--- config.mk ---
export PLATFORM = ihp-sg13g2
export DESIGN_NAME = seg_scan_decoder
export DESIGN_NICKNAME = d
export VERILOG_FILES = /design/src/rtl/seg_scan_decoder_pkg.sv /design/src/rtl/seg_scan_decoder_seg7.sv /design/src/rtl/seg_scan_decoder.sv
export SDC_FILE = /design/constraint.sdc
export NUM_CORES = 1
export LEC_CHECK = 0
export ABC_AREA = 0
export BUFFER_PORTS_ARGS = -buffer_cell sg13g2_buf_1
export CAP_MARGIN = 0
export CORE_MARGIN = 25
export CORE_UTILIZATION = 58
export DETAILED_ROUTE_END_ITERATION = 7
export PLACE_DENSITY_LB_ADDON = 0.05
export REMOVE_ABC_BUFFERS = 1
export SYNTH_ARGS = -nofsm -noshare
export SYNTH_HDL_FRONTEND = slang
export SYNTH_SLANG_ARGS = --single-unit
--- constraint.sdc ---
create_clock -name mclk -period 1.7 [get_ports mclk]
set_input_delay 0.17 -clock mclk [delete_from_list [all_inputs] [get_ports mclk]]
set_output_delay 0.17 -clock mclk [all_outputs]
set_load 0.005 [all_outputs]
--- src/rtl/seg_scan_decoder_pkg.sv ---
// seg_scan_pkg: shared constants for the 7-segment scan decoder and its
// pattern-decode helper.
//   ERR_*      : err_code values reported by seg_scan_decoder
//   scan_state_e : scan-tracking FSM encoding
//   SEG_BLANK  : active-low "all segments off" pattern
package seg_scan_pkg;

  localparam logic [1:0] ERR_NONE     = 2'b00;
  localparam logic [1:0] ERR_BAD_SEG  = 2'b01;
  localparam logic [1:0] ERR_MULTI_AN = 2'b10;
  localparam logic [1:0] ERR_ORDER    = 2'b11;

  typedef enum logic [1:0] {
    IDLE   = 2'd0,
    SETTLE = 2'd1,
    HOLD   = 2'd2
  } scan_state_e;

  localparam logic [6:0] SEG_BLANK = 7'h7F;

endpackage

--- src/rtl/seg_scan_decoder_seg7.sv ---
// seg7_pattern_decode: combinational lookup of an active-low a..g segment
// pattern (a = MSB) into a hex nibble. Kept as its own module so every
// display block shares a single copy of the hex table.
//   pat_i      in  7  active-low segment pattern
//   val_o      out 4  decoded value (0 when not a hex glyph)
//   is_blank_o out 1  pattern is all segments off
//   is_bad_o   out 1  pattern is neither a hex glyph nor blank
module seg7_pattern_decode
  import seg_scan_pkg::*;
(
  input  logic [6:0] pat_i,
  output logic [3:0] val_o,
  output logic       is_blank_o,
  output logic       is_bad_o
);

  always_comb begin
    val_o      = 4'h0;
    is_blank_o = 1'b0;
    is_bad_o   = 1'b0;
    case (pat_i)
      7'b0000001: val_o = 4'h0;
      7'b1001111: val_o = 4'h1;
      7'b0010010: val_o = 4'h2;
      7'b0000110: val_o = 4'h3;
      7'b1001100: val_o = 4'h4;
      7'b0100100: val_o = 4'h5;
      7'b0100000: val_o = 4'h6;
      7'b0001111: val_o = 4'h7;
      7'b0000000: val_o = 4'h8;
      7'b0000100: val_o = 4'h9;
      7'b0000010: val_o = 4'hA;
      7'b1100000: val_o = 4'hB;
      7'b0110001: val_o = 4'hC;
      7'b1000010: val_o = 4'hD;
      7'b0110000: val_o = 4'hE;
      7'b0111000: val_o = 4'hF;
      SEG_BLANK:  is_blank_o = 1'b1;
      default:    is_bad_o   = 1'b1;
    endcase
  end

endmodule

--- src/rtl/seg_scan_decoder.sv ---
// seg_scan_decoder: snoops a multiplexed common-anode 7-segment scan bus and
// recovers the hex value shown on each digit, flagging scan-protocol faults.
//
// Optional feature macro: SEGDEC_DP_EN (adds dp_vals, includes dp in the
// stability compare). Without it, dp is ignored.
//
// Ports:
//   mclk       in              master clock
//   clr_n      in              async active-low reset
//   an         in  NUM_DIG     anode selects, active-low, bit 0 = rightmost
//   a_to_g     in  7           segments, active-low, a = MSB
//   dp         in  1           decimal point, active-low
//   digits     out 4*NUM_DIG   decoded values, digit i at [4i+3:4i]
//   digit_vld  out NUM_DIG     digit holds a committed non-blank value
//   frame_done out 1           pulse on wrap from digit NUM_DIG-1 to 0
//   err        out 1           one-cycle error pulse
//   err_code   out 2           cause of last err (held)
//   stale      out 1           scan has stalled
//   dp_vals    out NUM_DIG     committed decimal points, 1 = lit (SEGDEC_DP_EN)
//
// state  | meaning
// IDLE   | no single anode active; waiting for a digit
// SETTLE | digit captured, counting identical samples toward commit
// HOLD   | digit committed; waiting for the bus to move on
module seg_scan_decoder
  import seg_scan_pkg::*;
#(
  parameter int NUM_DIG     = 8,
  parameter int STABLE_CYC  = 16,
  parameter int TIMEOUT_CYC = 2097152
) (
  input  logic                 mclk,
  input  logic                 clr_n,
  input  logic [NUM_DIG-1:0]   an,
  input  logic [6:0]           a_to_g,
  input  logic                 dp,
  output logic [4*NUM_DIG-1:0] digits,
  output logic [NUM_DIG-1:0]   digit_vld,
  output logic                 frame_done,
  output logic                 err,
  output logic [1:0]           err_code,
  output logic                 stale
`ifdef SEGDEC_DP_EN
  ,
  output logic [NUM_DIG-1:0]   dp_vals
`endif
);

  localparam int IDX_W  = (NUM_DIG > 1) ? $clog2(NUM_DIG) : 1;
  localparam int STAB_W = $clog2(STABLE_CYC + 1);
  localparam int TMO_W  = $clog2(TIMEOUT_CYC + 1);

  localparam logic [NUM_DIG-1:0] ONE_N     = {{(NUM_DIG-1){1'b0}}, 1'b1};
  localparam logic [IDX_W-1:0]   IDX_ONE   = {{(IDX_W-1){1'b0}}, 1'b1};
  localparam logic [IDX_W-1:0]   LAST_IDX  = IDX_W'(NUM_DIG - 1);
  localparam logic [STAB_W-1:0]  STAB_ONE  = {{(STAB_W-1){1'b0}}, 1'b1};
  localparam logic [STAB_W-1:0]  STAB_LAST = STAB_W'(STABLE_CYC - 1);
  localparam logic [TMO_W-1:0]   TMO_ONE   = {{(TMO_W-1){1'b0}}, 1'b1};
  localparam logic [TMO_W-1:0]   TMO_MAX   = TMO_W'(TIMEOUT_CYC);

  // input sample registers
  logic [NUM_DIG-1:0] s_an_q;
  logic [6:0]         s_seg_q;

  // FSM and capture
  scan_state_e        state_q, state_d;
  logic [IDX_W-1:0]   cap_idx_q, cap_idx_d;
  logic [6:0]         cap_seg_q, cap_seg_d;
  logic [STAB_W-1:0]  stab_cnt_q, stab_cnt_d;

  // scan tracking and outputs
  logic [IDX_W-1:0]     last_idx_q, last_idx_d;
  logic [TMO_W-1:0]     tmo_cnt_q, tmo_cnt_d;
  logic [4*NUM_DIG-1:0] digits_q, digits_d;
  logic [NUM_DIG-1:0]   vld_q, vld_d;
  logic                 frame_done_q, frame_done_d;
  logic                 err_q, err_d;
  logic [1:0]           err_code_q, err_code_d;
  logic                 stale_q, stale_d;

  logic [NUM_DIG-1:0] an_hot;
  logic               an_none, an_one, an_multi;
  logic [IDX_W-1:0]   an_idx;
  logic               dp_match;
  logic               samp_match;
  logic               commit;
  logic               multi_err;
  logic [IDX_W-1:0]   exp_idx;
  logic [3:0]         dec_val;
  logic               dec_blank, dec_bad;

`ifdef SEGDEC_DP_EN
  logic               s_dp_q;
  logic               cap_dp_q, cap_dp_d;
  logic [NUM_DIG-1:0] dp_vals_q, dp_vals_d;
`else
  logic               dp_unused;
  assign dp_unused = dp;
`endif

  always_ff @(posedge mclk or negedge clr_n) begin
    if (!clr_n) begin
      s_an_q  <= '1;
      s_seg_q <= SEG_BLANK;
`ifdef SEGDEC_DP_EN
      s_dp_q  <= 1'b1;
`endif
    end else begin
      s_an_q  <= an;
      s_seg_q <= a_to_g;
`ifdef SEGDEC_DP_EN
      s_dp_q  <= dp;
`endif
    end
  end

  // Anode classification: one-hot test on the inverted (active-high) copy.
  always_comb begin
    an_hot   = ~s_an_q;
    an_none  = (an_hot == '0);
    an_one   = !an_none && ((an_hot & (an_hot - ONE_N)) == '0);
    an_multi = !an_none && !an_one;
    an_idx   = '0;
    for (int i = 0; i < NUM_DIG; i++) begin
      if (an_hot[i]) an_idx = IDX_W'(i);
    end
  end

`ifdef SEGDEC_DP_EN
  assign dp_match = (s_dp_q == cap_dp_q);
`else
  assign dp_match = 1'b1;
`endif

  assign samp_match = an_one && (an_idx == cap_idx_q) &&
                      (s_seg_q == cap_seg_q) && dp_match;

  always_ff @(posedge mclk or negedge clr_n) begin
    if (!clr_n) begin
      state_q    <= IDLE;
      cap_idx_q  <= '0;
      cap_seg_q  <= '0;
      stab_cnt_q <= '0;
`ifdef SEGDEC_DP_EN
      cap_dp_q   <= 1'b0;
`endif
    end else begin
      state_q    <= state_d;
      cap_idx_q  <= cap_idx_d;
      cap_seg_q  <= cap_seg_d;
      stab_cnt_q <= stab_cnt_d;
`ifdef SEGDEC_DP_EN
      cap_dp_q   <= cap_dp_d;
`endif
    end
  end

  always_comb begin
    state_d    = state_q;
    cap_idx_d  = cap_idx_q;
    cap_seg_d  = cap_seg_q;
    stab_cnt_d = stab_cnt_q;
`ifdef SEGDEC_DP_EN
    cap_dp_d   = cap_dp_q;
`endif
    commit     = 1'b0;
    multi_err  = 1'b0;

    if ((state_q == SETTLE) && samp_match) begin
      stab_cnt_d = stab_cnt_q + STAB_ONE;
      // commit on the edge where the count reaches STABLE_CYC
      if (stab_cnt_q == STAB_LAST) begin
        commit  = 1'b1;
        state_d = HOLD;
      end
    end else if ((state_q == HOLD) && samp_match) begin
      state_d = HOLD;
    end else begin
      // IDLE, or SETTLE/HOLD with a changed sample: classify afresh
      if (an_one) begin
        cap_idx_d  = an_idx;
        cap_seg_d  = s_seg_q;
`ifdef SEGDEC_DP_EN
        cap_dp_d   = s_dp_q;
`endif
        stab_cnt_d = STAB_ONE;
        state_d    = SETTLE;
      end else begin
        multi_err = an_multi;
        state_d   = IDLE;
      end
    end
  end

  seg7_pattern_decode u_dec (
    .pat_i      (cap_seg_q),
    .val_o      (dec_val),
    .is_blank_o (dec_blank),
    .is_bad_o   (dec_bad)
  );

  assign exp_idx = (last_idx_q == LAST_IDX) ? '0 : (last_idx_q + IDX_ONE);

  always_comb begin
    digits_d     = digits_q;
    vld_d        = vld_q;
    frame_done_d = 1'b0;
    err_d        = 1'b0;
    err_code_d   = err_code_q;
    stale_d      = stale_q;
    last_idx_d   = last_idx_q;
    tmo_cnt_d    = tmo_cnt_q;
`ifdef SEGDEC_DP_EN
    dp_vals_d    = dp_vals_q;
`endif

    if (multi_err) begin
      err_d      = 1'b1;
      err_code_d = ERR_MULTI_AN;
    end

    if (commit) begin
      last_idx_d   = cap_idx_q;
      tmo_cnt_d    = '0;
      stale_d      = 1'b0;
      frame_done_d = (cap_idx_q == '0) && (last_idx_q == LAST_IDX);
      if (cap_idx_q != exp_idx) begin
        err_d      = 1'b1;
        err_code_d = ERR_ORDER;
      end
      // BAD_SEG overrides ORDER when both hit on one commit
      if (dec_bad) begin
        err_d      = 1'b1;
        err_code_d = ERR_BAD_SEG;
      end else begin
        for (int i = 0; i < NUM_DIG; i++) begin
          if (IDX_W'(i) == cap_idx_q) begin
            if (dec_blank) begin
              vld_d[i] = 1'b0;
            end else begin
              vld_d[i]           = 1'b1;
              digits_d[4*i +: 4] = dec_val;
            end
`ifdef SEGDEC_DP_EN
            dp_vals_d[i] = ~cap_dp_q;
`endif
          end
        end
      end
    end else begin
      if (tmo_cnt_q != TMO_MAX) tmo_cnt_d = tmo_cnt_q + TMO_ONE;
      if (tmo_cnt_d == TMO_MAX) begin
        stale_d = 1'b1;
        vld_d   = '0;
      end
    end
  end

  always_ff @(posedge mclk or negedge clr_n) begin
    if (!clr_n) begin
      last_idx_q   <= LAST_IDX;
      tmo_cnt_q    <= '0;
      digits_q     <= '0;
      vld_q        <= '0;
      frame_done_q <= 1'b0;
      err_q        <= 1'b0;
      err_code_q   <= ERR_NONE;
      stale_q      <= 1'b0;
`ifdef SEGDEC_DP_EN
      dp_vals_q    <= '0;
`endif
    end else begin
      last_idx_q   <= last_idx_d;
      tmo_cnt_q    <= tmo_cnt_d;
      digits_q     <= digits_d;
      vld_q        <= vld_d;
      frame_done_q <= frame_done_d;
      err_q        <= err_d;
      err_code_q   <= err_code_d;
      stale_q      <= stale_d;
`ifdef SEGDEC_DP_EN
      dp_vals_q    <= dp_vals_d;
`endif
    end
  end

  assign digits     = digits_q;
  assign digit_vld  = vld_q;
  assign frame_done = frame_done_q;
  assign err        = err_q;
  assign err_code   = err_code_q;
  assign stale      = stale_q;
`ifdef SEGDEC_DP_EN
  assign dp_vals    = dp_vals_q;
`endif

endmodule

==> out/summary.md, run 1 <==
Dividing total power by cell area gives a power density of 509.4 nW/um^2. The number of synthesized register bits was 102; the via count of the first global-routing pass was 3868. After synthesis, the netlist uses 34 different library cells. The H-tree depth was 4; the combined flip-flop and latch cell area was 5004 um^2.

Leaving out fill and tap cells, the most frequent cell in the layout is sg13g2_buf_1. The worst register-to-register path ends at digit_vld[6]$_DFFE_PN0P_. TritonCTS built the clock tree. Compared with the post-synthesis result, the final layout area differs by 16.29%. The number of standard cells in the final layout excluding fillers was 639; the footprint of the multi-input gates was 3551 um^2.

The cell with the largest stage delay on the worst path is sg13g2_dfrbpq_2. After detailed routing, the number of vias per cell comes to 5.951. Once placement finished, the instance area stood at 9587 um^2. Dividing the detail-routed wire length by the instance count gives 24.06 um.

The run finished, with violations left. Timing analysis after detailed placement gives a worst setup slack of 14.92 ps. After detailed routing, the wire length on Metal2 is 8.479 mm. The final design utilization was 0.6984. Counting the buffers created by CTS gives 17. The max-fanout violation count came out at 1. The CTS root buffer was sg13g2_buf_4. The count of synthesis-stage warnings from yosys was 1. Setup violations remaining at the end of the flow were counted as 0. The run gives 334 um as the Metal4 routed wirelength. For the tap cell count, the log shows 0.

For the worst setup path, the data arrival time is 1830 ps. Summed over all cells, the static leakage comes to 345.9 nW. The reg-to-reg startpoint is s_an_q[4]$_DFF_PN1_.

For the worst flop-to-flop path, the logic depth is 11. For the placeable core region, the log shows 15040 um^2. Max-cap violations in this run came to 0.

The setup path with the least slack is of type reg -> reg. The count of TritonRoute iterations in the first routing pass was 4. The critical path goes through nor4_2, buf_2, xnor2_1, buf_2, nand4_1, a221oi_1, buf_2, nand4_1, buf_2, o21ai_1, o21ai_1. The overall die width is 174.8 um, and the filler cell count in the final layout is 696.

Setup repair after global routing could not meet its margin everywhere. The netlist area before placement was 9030 um^2. Die boundary height: 174.8 um. Detailed routing inserted a total of 3803 vias. Category of the worst setup path launch point: a flip-flop.

Sum of overflow across all layers after global routing: 0. The top cell types in the final layout, fill and taps aside, are sg13g2_buf_1 (107), sg13g2_dfrbpq_1 (98), sg13g2_nor2_1 (56). For the count of final max-slew check failures, the log shows 0. The type of the most critical hold path was in -> async. The tools report the final-stage net count as 649.

The final number of hold-violating endpoints is 0, and the worst path required time is 1910 ps. The pin slew with the least headroom to its limit came out at 305.5 ps. In this run the core area contains 32 standard-cell rows. For the area of all placed cells without fillers, the log shows 10500 um^2. Across the VDD grid, the largest voltage drop is 8.992 mV. The final period utilization was 0.9505. The clock drives 102 sinks.

The detailed-route DRC error count was 0; the share of cells above drive strength 1 was 0.08451. The most critical setup path has its startpoint at s_an_q[4]$_DFF_PN1_. A synthesized cell averages 18.21 um^2. 63 I/O pins were placed. The run gives 15.37 mm as the aggregate routed wire length. The number of buffers and inverters on the critical path works out to 4. After detailed placement, the design holds a cell count of 579. The clock latency on the worst-skew pair was 340 ps; the register-to-register path setup slack was 80 ps. The tools report the max-slew headroom at the worst pin as 0.8782. Detailed routing placed a total of 6.560 mm of wire on Metal3. The clock-pin slew of the registers on the worst-case setup and hold paths is 40 ps, and the highest fanout seen on the critical path is 4. The total routing usage reported by global routing is 0.06897. The worst setup path is captured at a flip-flop. In the post-route analysis, the smallest setup slack over all paths is 84.16 ps. The run gives 24.78 mm as the wire length of the first global-routing pass.

The kind of cell adding the most delay to the critical path was buffers and inverters. The tools report the floorplan die area as 30550 um^2. Initial antenna violation count: 0. The final reports fail on fanout limit. Entering global routing, the biggest net connects 17 pins.

The setup clock skew after layout came out at 6.912 ps. Counting stages on the worst path, the most repeated cell is sg13g2_buf_2. The largest single stage delay on the critical path is 200 ps. The effective utilization at floorplan came out at 0.6005. The number of cells produced by synthesis was 496; the maximum frequency from static timing analysis was 0.6189 GHz.

The run gives 141 as the count of routing violations after the opening detailed-route iteration. The run gives 0.5236 as the routability congestion estimate from global placement. The count of buffers added on input and output ports is 61.

Summed over all nets, the half-perimeter wirelength after detailed placement is 11.69 mm. The maximum clock insertion buffer count was 2; the sum of internal, switching and leakage power was 5.350 mW. The sequential cell area fraction in the yosys report is 0.5534. The worst path in the final design needs a cycle of 1616 ps, including I/O delays and setup. The repair_antennas step left the layout with diodes totalling 0.

The post-route antenna net violation count was 0.
-- stage by stage --
stage	setup TNS, ps	hold WS, ps
6_report	0	175.2
5_1_grt	-77.21	183.0
4_1_cts	0	187.4
3_5_place_dp	0	269.2
3_3_place_gp	0	262.2
2_1_floorplan	-6954	220.8
-- logic make-up (layout without fill, tap and decap cells) --
group / after synthesis / count (layout) / synth area share
compound gates: 61 / 61 / 0.06929
xor+xnor: 33 / 33 / 0.05305
buf+inv: 64 / 207 / 0.05546
flops: 102 / 102 / 0.5534
mux: 38 / 38 / 0.07635
simple gates: 198 / 198 / 0.1925
-- registers in the layout, summed over array words and instances (netlist names) --
signal	cells
cap_idx_q	3
cap_seg_q	7
digit_vld	8
digits	32
err	1
err_code	2
frame_done	1
last_idx_q	3
s_an_q	8
s_seg_q	7
stab_cnt_q	5
stale	1
state_q	2
tmo_cnt_q	22
-- Yosys cell counts, drive strengths merged --
master | count | area, um^2
or4 | 1 | 14.52
and4 | 2 | 29.03
nor2 | 56 | 406.4
nor2b | 5 | 48.99
nand2b | 8 | 72.58
nor3 | 24 | 217.7
xnor2 | 20 | 290.3
a21oi | 20 | 186.9
a21o | 7 | 88.91
nand3b | 2 | 25.40
o21ai | 21 | 190.5
or3 | 3 | 38.10
a22oi | 8 | 86.79
nand4 | 17 | 185.1
inv | 32 | 174.2
mux2 | 38 | 689.5
and2 | 6 | 56.25
and3 | 2 | 25.40
nand2 | 38 | 279.4
nand3 | 14 | 127.0
a221oi | 5 | 72.58
buf | 32 | 326.6
nor4 | 11 | 130.6
dfrbpq | 102 | 4997
xor2 | 13 | 188.7
or2 | 9 | 81.65
-- power breakdown --
| part | switching (mW) | internal [mW] |
|---|---|---|
| Clock | 0.578 | 0.728 |
| Combinational | 0.406 | 0.241 |
| Sequential | 0.0705 | 3.33 |
-- worst max path at each step --
stage	to	slack (ps)	cells past startpoint
2_1_floorplan	digits[20]$_DFFE_PN0P_	-270	7
3_3_place_gp	digit_vld[4]$_DFFE_PN0P_	40	8
3_5_place_dp	digits[28]$_DFFE_PN0P_	10	7
4_1_cts	digit_vld[4]$_DFFE_PN0P_	1	8
5_1_grt	digit_vld[4]$_DFFE_PN0P_	-20	11
6_report	digit_vld[6]$_DFFE_PN0P_	80	11
-- layer usage --
layer,track usage,part of all wire,up-vias
Metal5,0,0,-
Metal4,0.0004356,0.022,0
Metal3,0.1091,0.43,55
Metal2,0.1734,0.55,1707
Metal1,-,-,2041
-- cell type report --
class	count	area share
clock inverter	10	0.005183
sequential	102	0.4765
timing repair buffer	148	0.1263
multi-input combinational	330	0.3381
inverter	32	0.01659
clock buffer	17	0.03732
-- timing repair --
action	in CTS	in global routing
setup endpoints to repair	0	84
gates resized for setup	0	14
setup buffers	0	20
hold buffers	15	0
hold endpoints to repair	15	0
No activity file was read; power rests on OpenSTA's default activity.
==> inputs of run 2 (changes only) <==
--- a/config.mk
+++ b/config.mk
@@ -9,10 +9,11 @@
 export BUFFER_PORTS_ARGS = -buffer_cell sg13g2_buf_1
 export CAP_MARGIN = 0
 export CORE_MARGIN = 25
-export CORE_UTILIZATION = 58
+export CORE_UTILIZATION = 59
 export DETAILED_ROUTE_END_ITERATION = 7
 export PLACE_DENSITY_LB_ADDON = 0.05
 export REMOVE_ABC_BUFFERS = 1
 export SYNTH_ARGS = -nofsm -noshare
 export SYNTH_HDL_FRONTEND = slang
+export SYNTH_HIERARCHICAL = 1
 export SYNTH_SLANG_ARGS = --single-unit
==> run 2 against run 1 <==
Against the previous run:
- the run ends with fanout limit, setup timing unresolved
- cell count up 9.2%
- hold slack improved by 110 ps
- sequential power about the same
- first-iteration DRC count up 100%
- maximum frequency decreased by 7.6%
- register-to-register slack worse by 130 ps
==> out/summary.md, run 2 <==
Setup repair after global routing could not meet its margin everywhere. The share of the synthesized area in the top cell type is 0.5157 (-0.03771), and the synthesized area per cell is 17.78 um^2 (-2.3%). The net switching power figure came out at 1.056 mW (+0.18%). The library cell used most frequently in the layout, excluding fill and tap cells, is sg13g2_buf_1. The final number of hold-violating endpoints was 0 (unchanged).

The logs give 0.8147 (-0.06350) for the max-slew headroom at the worst pin and 0 (unchanged) for the detailed-route DRC error count. The most numerous cell type found on the critical path is sg13g2_buf_8. Tap cell count: 0 (unchanged).

The critical path is of the reg -> reg type. For the number of rows in the core area, the log shows 33 (+3.1%). CTS placed an instance of sg13g2_buf_4 at the clock tree root. The share of cells above drive strength 1 is 0.1046 (+0.02008), and the number of buffers and inverters on the critical path is 4 (unchanged). The longest individual stage delay on the worst path came out at 300 ps (+100 ps). The overall die width was 178.2 um (+1.9%).

The maximum number of pins on one net before global-route repair was 17 (unchanged). The run gives 0.5718 GHz (-7.6%) as the maximum frequency from static timing analysis. The flow ran to the end, but the final reports show violations.

The maximum clock insertion buffer count is 2 (unchanged), and the number of cells produced by synthesis is 545 (+9.9%). The largest individual stage delay along the critical path comes from the cell sg13g2_or4_1. The type of the most critical hold path was reg -> reg. Category of the worst setup path launch point: a flip-flop. The logs give 4 (+3) for the count of synthesis-stage warnings from yosys and 4 (unchanged) for the H-tree depth.

The Metal4 routed wirelength was 581 um (+74%). The number of sinks on the clock net came out at 102 (unchanged). The prevailing post-synth register cell is sg13g2_dfrbpq_1.

For the number of placed I/O pins, the log shows 63 (unchanged). Count of routing violations after the opening detailed-route iteration: 287 (+100%). Netlist area before placement: 9691 um^2 (+7.3%). The run gives 9.593 mm (+13%) as the detailed-routing wirelength on Metal2.

The final critical delay including setup and external delays works out to 1749 ps (+132.9 ps). The area growth from synthesis to layout works out to 18.70%. The tools report the share of power burned in the clock network as 0.245 (about the same). The tools report the category of the worst setup path capture point as a flip-flop.

The unique cell type count in the Yosys netlist came out at 33 (-2.9%). For the sum of overflow across all layers after global routing, the log shows 0 (unchanged). In this design, the largest share of critical-path delay is due to simple AND/OR/NAND/NOR gates. The effective utilization at floorplan is 0.6085 (+0.007946). The number of flip-flops under the largest register name is 32 (unchanged), and the pre-CTS setup slack is -75.10 ps (-90.03 ps). The max-cap check violation count is 0 (unchanged). Pin slew with the least headroom to its limit: 464.7 ps (+159.2 ps). In the layout the commonest cells are sg13g2_buf_1 (124), sg13g2_dfrbpq_1 (100), sg13g2_nor2_1 (56). The power density normalized to cell area was 469.3 nW/um^2 (-7.9%); the setup clock skew after layout was 5.001 ps (-1.911 ps). TritonCTS built the clock tree. The total routing usage reported by global routing is 0.07482 (+0.005856), and the number of clock buffers inserted by TritonCTS is 17 (unchanged). The total negative setup slack is -784.7 ps (-784.7 ps), and the setup-violating endpoint count in the final report is 36 (+36).

The wire length of the first global-routing pass is 27.35 mm (+10%). The final period utilization came out at 1.029 (+0.07818). The run gives 4350 (+14%) as the total via count in the routed design. The worst path required time was 1910 ps (about the same); the HPWL reported at the end of detailed placement was 12.68 mm (+8.5%). The tools report the leakage dissipation as 351.1 nW (+1.5%). The worst vdd rail ir drop was 8.022 mV (-11%). Diode insertion count for antenna repair: 0 (unchanged). sg13g2_dfrbpq_1 is the most common cell in the netlist. For the routability congestion estimate from global placement, the log shows 0.5428 (+3.7%).

For the max-fanout violation count, the log shows 1 (unchanged). The ratio of routed vias to standard cells is 6.232 (+4.7%), and the number of standard cells in the final layout excluding fillers is 698 (+9.2%). The logs give 0 (unchanged) for the count of final max-slew check failures and 0.120 (about the same) for the combinational share of power. The logs give 0 (unchanged) for the post-route antenna net violation count and 7.099 mm (+8.2%) for the Metal3 wire length. The switching fraction of total power works out to 0.1956 (-0.001419). The cell internal power dissipation is 4.342 mW (+1.1%), and the highest fanout seen on the critical path is 7 (+3). Traced cell by cell, the critical path runs through or4_1, buf_8, buf_1, xnor2_1, nand3_1, a221oi_1, buf_4, buf_8, and3_2, mux2_1.

The least setup slack across all paths after layout was -48.74 ps (-132.9 ps). Floorplan die area: 31740 um^2 (+3.9%). The number of synthesized register bits came out at 102 (unchanged). The clock-pin slew of the registers on the worst-case setup and hold paths came out at 40 ps (about the same). The aggregate routed wire length was 17.31 mm (+13%); the die boundary height was 178.2 um (+1.9%). The post-detailed-route wirelength per cell is 24.80 um (+3.1%). For the placeable core region, the log shows 15930 um^2 (+5.9%). The data arrival time at the worst-slack endpoint was 1960 ps (+130 ps); the initial antenna violation count was 0 (unchanged). The logs give 640 (+11%) for the cell total after placement and 5.398 mW (+0.91%) for the sum of internal, switching and leakage power. The number of I/O port buffers is 61 (unchanged). Clock latency on the worst-skew pair: 340 ps (about the same).

The checks that failed: fanout limit, setup timing. Yosys attributes the largest share of cell area to sg13g2_dfrbpq_1 (52%), sg13g2_mux2_1 (9.0%), sg13g2_nor2_1 (4.6%). The count of TritonRoute iterations in the first routing pass is 4 (unchanged), and the final-stage net count is 708 (+9.1%). The tools report the final design utilization as 0.7223 (+0.02390). The biggest area contributor in the post-synthesis netlist is sg13g2_dfrbpq_1.

For the sequential group share of total power, the log shows 0.635 (about the same). Sorting the synthesized cells by how often they occur yields sg13g2_dfrbpq_1 (102), sg13g2_nor2_1 (61), sg13g2_mux2_1 (48). The via count of the first global-routing pass came out at 4226 (+9.3%).

The run gives 0.5157 (-0.03771) as the sequential cell area fraction in the yosys report.
==> run 2: stage by stage <==
stage	cell area (um^2)	hold WS (ps)
after floorplan	9199	220.8
after global placement	10380	275.3
after detailed placement	10380	276.8
after CTS	11180	280.3
after global routing	11500	272.1
final	11500	286.7
==> run 2: worst register-to-register path: stages, from the launching register on <==
cell and delay (ps):
sg13g2_dfrbpq_1 180, sg13g2_or4_1 300, sg13g2_buf_8 120, sg13g2_buf_1 70, sg13g2_xnor2_1 70, sg13g2_nand3_1 110, sg13g2_a221oi_1 130, sg13g2_buf_4 170
sg13g2_buf_8 90, sg13g2_and3_2 200, sg13g2_mux2_1 180
==> run 2: worst paths after layout <==
check | startpoint | endpoint | slack, ps | cells after the start
max | s_an_q[6]$_DFF_PN1_ | digits[26]$_DFFE_PN0P_ | -50 | 10
min | stale$_DFFE_PN0P_ | stale$_DFFE_PN0P_ | 290 | 2
max reg2reg | s_an_q[6]$_DFF_PN1_ | digits[26]$_DFFE_PN0P_ | -50 | 10
min reg2reg | stale$_DFFE_PN0P_ | stale$_DFFE_PN0P_ | 290 | 2
max in group asynchronous | clr_n | digits[27]$_DFFE_PN0P_ | 1060 | 3
min in group asynchronous | clr_n | tmo_cnt_q[4]$_DFF_PN0_ | 300 | 2
==> run 2: repair_timing <==
action	4_1_cts	5_1_grt
setup endpoints to repair	44	85
hold buffers	15	0
pin swaps	3	31
setup buffers	2	14
gates resized for setup	12	29
hold endpoints to repair	15	0
==> run 2: layer usage <==
metal | track usage | vias to the layer above | part of all wire
Metal5 | 0 | - | 0.0020
Metal2 | 0.2009 | 1996 | 0.55
Metal1 | - | 2236 | -
Metal4 | 0 | 2 | 0.034
Metal3 | 0.1091 | 116 | 0.41
==> run 2: kinds of logic after synthesis <==
family,after synthesis,share of synthesized area
AO/OA/AOI/OAI,56,0.06212
XOR/XNOR,30,0.04494
buffers and inverters,89,0.07433
flip-flops,102,0.5157
multiplexers,48,0.08987
AND/OR/NAND/NOR,220,0.2131
==> run 2: power by group through the flow <==
| stage | sequential (mW) | combinational, mW | clock [mW] |
|---|---|---|---|
| floorplan | 3.47 | 0.334 | 0 |
| global placement | 3.45 | 0.565 | 0 |
| detailed placement | 3.46 | 0.585 | 0 |
| CTS | 3.42 | 0.626 | 1.35 |
| global route | 3.44 | 0.720 | 1.45 |
| finish | 3.43 | 0.647 | 1.32 |
==> run 2: layout make-up <==
cell class | instances | area (um^2)
Clock buffer | 17 | 391.9
Clock inverter | 10 | 54.43
Fill cell | 730 | 4424
Inverter | 42 | 228.6
Multi-Input combinational cell | 354 | 4046
Sequential cell | 102 | 5000
Timing Repair Buffer | 173 | 1782
==> inputs of run 3 (changes only) <==
--- a/config.mk
+++ b/config.mk
@@ -9,9 +9,10 @@
 export BUFFER_PORTS_ARGS = -buffer_cell sg13g2_buf_1
 export CAP_MARGIN = 0
 export CORE_MARGIN = 25
-export CORE_UTILIZATION = 59
+export CORE_UTILIZATION = 30
+export CTS_CLUSTER_DIAMETER = 50
 export DETAILED_ROUTE_END_ITERATION = 7
-export PLACE_DENSITY_LB_ADDON = 0.05
+export PLACE_DENSITY = 0.58
 export REMOVE_ABC_BUFFERS = 1
 export SYNTH_ARGS = -nofsm -noshare
 export SYNTH_HDL_FRONTEND = slang
==> run 3 against run 2 <==
Against the previous run:
- the flow still finishes with violations (fanout limit, setup timing)
- largest cell class unchanged
- sequential power about the same
- global-route usage down 2.8 points
- critical endpoint is now digits[27]$_DFFE_PN0P_
- hold slack worse by 35 ps
==> out/summary.md, run 3 (same netlist as run 2, synthesis figures left out) <==
The tools report the H-tree depth as 4 (unchanged). On the critical path, the stage with the largest delay is an instance of sg13g2_or4_1. The tools report the setup-violating endpoint count in the final report as 6 (-83%).

The number of flip-flops under the largest register name was 32 (unchanged); the count of TritonRoute iterations in the first routing pass was 4 (unchanged). The count of final max-slew check failures is 0 (unchanged). The worst register-to-register path begins at s_an_q[7]$_DFF_PN1_. The clock latency on the worst-skew pair is 300 ps (-40 ps), and the clock-pin slew of the registers on the worst-case setup and hold paths is 30 ps (about the same).

The pin slew with the least headroom to its limit is 470.4 ps (+5.684 ps). The category of the worst setup path launch point was a flip-flop. The wire length of the first global-routing pass is 28.42 mm (+3.9%). Setup repair after global routing could not meet its margin everywhere. The tightest min-delay check is of the in -> async type. The ratio of routed vias to standard cells is 6.056 (-2.8%).

The cell count of the worst reg-to-reg path is 10 (unchanged). STA classifies the critical path endpoint as a flip-flop. For the max-cap check violation count, the log shows 0 (unchanged). In this run the clock root is driven by a sg13g2_buf_8. The total negative setup slack is -31.85 ps (+752.8 ps).

The critical path is of the reg -> reg type. The detailed-route DRC error count is 0 (unchanged). Share of cells above drive strength 1: 0.1149 (+0.01036). The logs give 0 (unchanged) for the final number of hold-violating endpoints and 14.08 mm (+11%) for the HPWL reported at the end of detailed placement. The count of routing violations after the opening detailed-route iteration is 249 (-13%). The final-stage net count was 706 (-0.28%); the area growth from synthesis to layout was 21.76%. The data arrival time at the worst-slack endpoint is 1890 ps (-70 ps), and the final period utilization is 1.006 (-0.02300). The power density normalized to cell area was 527.7 nW/um^2 (+12%). TritonCTS built the clock tree.

The routability congestion estimate from global placement was 0.4955 (-8.7%). The worst register-to-register path ends at digits[27]$_DFFE_PN0P_. Initial antenna violation count: 0 (unchanged). The run finished, with violations left.

The sum of overflow across all layers after global routing was 0 (unchanged). The tools report the number of clock buffers inserted by TritonCTS as 17 (unchanged). The longest individual stage delay on the worst path was 310 ps (about the same); the aggregate routed wire length was 18.53 mm (+7.0%).

The most common cell after layout, fill and taps aside is sg13g2_buf_1. The maximum frequency from static timing analysis was 0.5849 GHz (+2.3%). For the placeable core region, the log shows 31810 um^2 (+100%). The total routing usage reported by global routing is 0.04677 (-0.02805).

The number of I/O port buffers was 61 (unchanged). The final critical delay including setup and external delays is 1710 ps (-39.09 ps). The maximum clock insertion buffer count is 2 (unchanged). The number of placed I/O pins came out at 63 (unchanged). The checks that failed: fanout limit, setup timing. The max-slew headroom at the worst pin was 0.8124 (-0.002267); the via count of the first global-routing pass was 4326 (+2.4%). The critical path goes through or4_1, buf_8, buf_8, xnor2_1, nand3_1, a221oi_1, buf_4, buf_8, and3_1, mux2_1.

The die boundary height was 229.7 um (+29%). The tools report the least setup slack across all paths after layout as -9.648 ps (+39.09 ps). The logs give 1 (unchanged) for the max-fanout violation count and 26.97 mV (+240%) for the worst vdd rail ir drop.

The run gives 1880 ps (-30 ps) as the worst path required time. The sum of internal, switching and leakage power was 6.226 mW (+15%); the setup clock skew after layout was 7.474 ps (+2.473 ps). The overall die width is 229.7 um (+29%), and the tap cell count is 0 (unchanged). The tools report the number of sinks on the clock net as 102 (unchanged). For the effective utilization at floorplan, the log shows 0.3047 (-0.3038). The filler cell count in the final layout was 1974 (+170%); the post-route antenna net violation count was 0 (unchanged).

The diode insertion count for antenna repair came out at 0 (unchanged). The number of rows in the core area is 47 (+42%). The floorplan die area was 52780 um^2 (+66%). In this run the worst setup path begins at s_an_q[7]$_DFF_PN1_.

In the layout the commonest cells are sg13g2_buf_1 (117), sg13g2_dfrbpq_1 (101), sg13g2_nor2_1 (53). Leakage dissipation: 1328 nW (+280%). The highest fanout seen on the critical path was 7 (unchanged). The maximum number of pins on one net before global-route repair came out at 17 (unchanged). The register-to-register path setup slack is -10 ps (+40 ps).

The most repeated library cell on the critical path was sg13g2_buf_8. The total via count in the routed design was 4215 (-3.1%); the post-detailed-route wirelength per cell was 26.62 um (+7.4%). The number of standard cells in the final layout excluding fillers is 696 (-0.29%).

For the cell total after placement, the log shows 631 (-1.4%). The run gives 251.6 ps (-35.02 ps) as the worst hold margin.
-- run 3: final cells by class --
class,count,area (um^2),area share
Clock buffer,17,749.3,0.06351
Timing Repair Buffer,171,1700,0.1441
Clock inverter,10,54.43,0.004613
Inverter,42,228.6,0.01938
Multi-Input combinational cell,354,4068,0.3448
Sequential cell,102,4999,0.4237
-- run 3: repair_timing --
action | in CTS | in global routing
hold buffers | 15 | 0
hold endpoints to repair | 15 | 0
setup buffers | 3 | 20
cloned | 0 | 0
endpoints found under the setup margin | 28 | 78
pin swaps | 6 | 24
resized for setup | 4 | 43
-- run 3: worst max-delay path by stage --
stage               cells past startpoint                       end
global route                           10    tmo_cnt_q[2]$_DFF_PN0_
floorplan                               6  cap_idx_q[0]$_DFFE_PN0P_
detailed placement                      9    digits[10]$_DFFE_PN0P_
global placement                        9     digits[8]$_DFFE_PN0P_
CTS                                     9    digits[21]$_DFFE_PN0P_
finish                                 10    digits[27]$_DFFE_PN0P_
-- run 3: routing by layer --
layer,share of wire,up-vias,wire length [um],track usage
Metal1,-,2230,-,-
Metal2,0.53,1917,9826,0.1147
Metal3,0.44,68,8244,0.07632
Metal4,0.025,0,458,0.00008375
Metal5,0,-,0,0
-- run 3: critical path, delay by kind of cell (launching register included) --
kind / cells / cell delay, ps
AOI/OAI and AO/OA: 1 / 110
and+or+nand+nor: 3 / 590
muxes: 1 / 190
xor gates and xnor gates: 1 / 70
DFF: 1 / 180
buffers and inverters: 4 / 440
-- run 3: metrics by stage --
stage                     setup slack [ps]    util  area (um^2)
after CTS                           -3.652  0.3586        11410
after global routing                -116.3  0.3709        11800
after global placement              -55.48  0.3233        10280
after floorplan                      -1072       -         9199
final                               -9.648  0.3709        11800
after detailed placement            -77.24  0.3233        10280
-- run 3: where the power goes --
group	switching (mW)	internal (mW)
Combinational	0.392	0.277
Sequential	0.0798	3.34
Clock	0.710	1.43
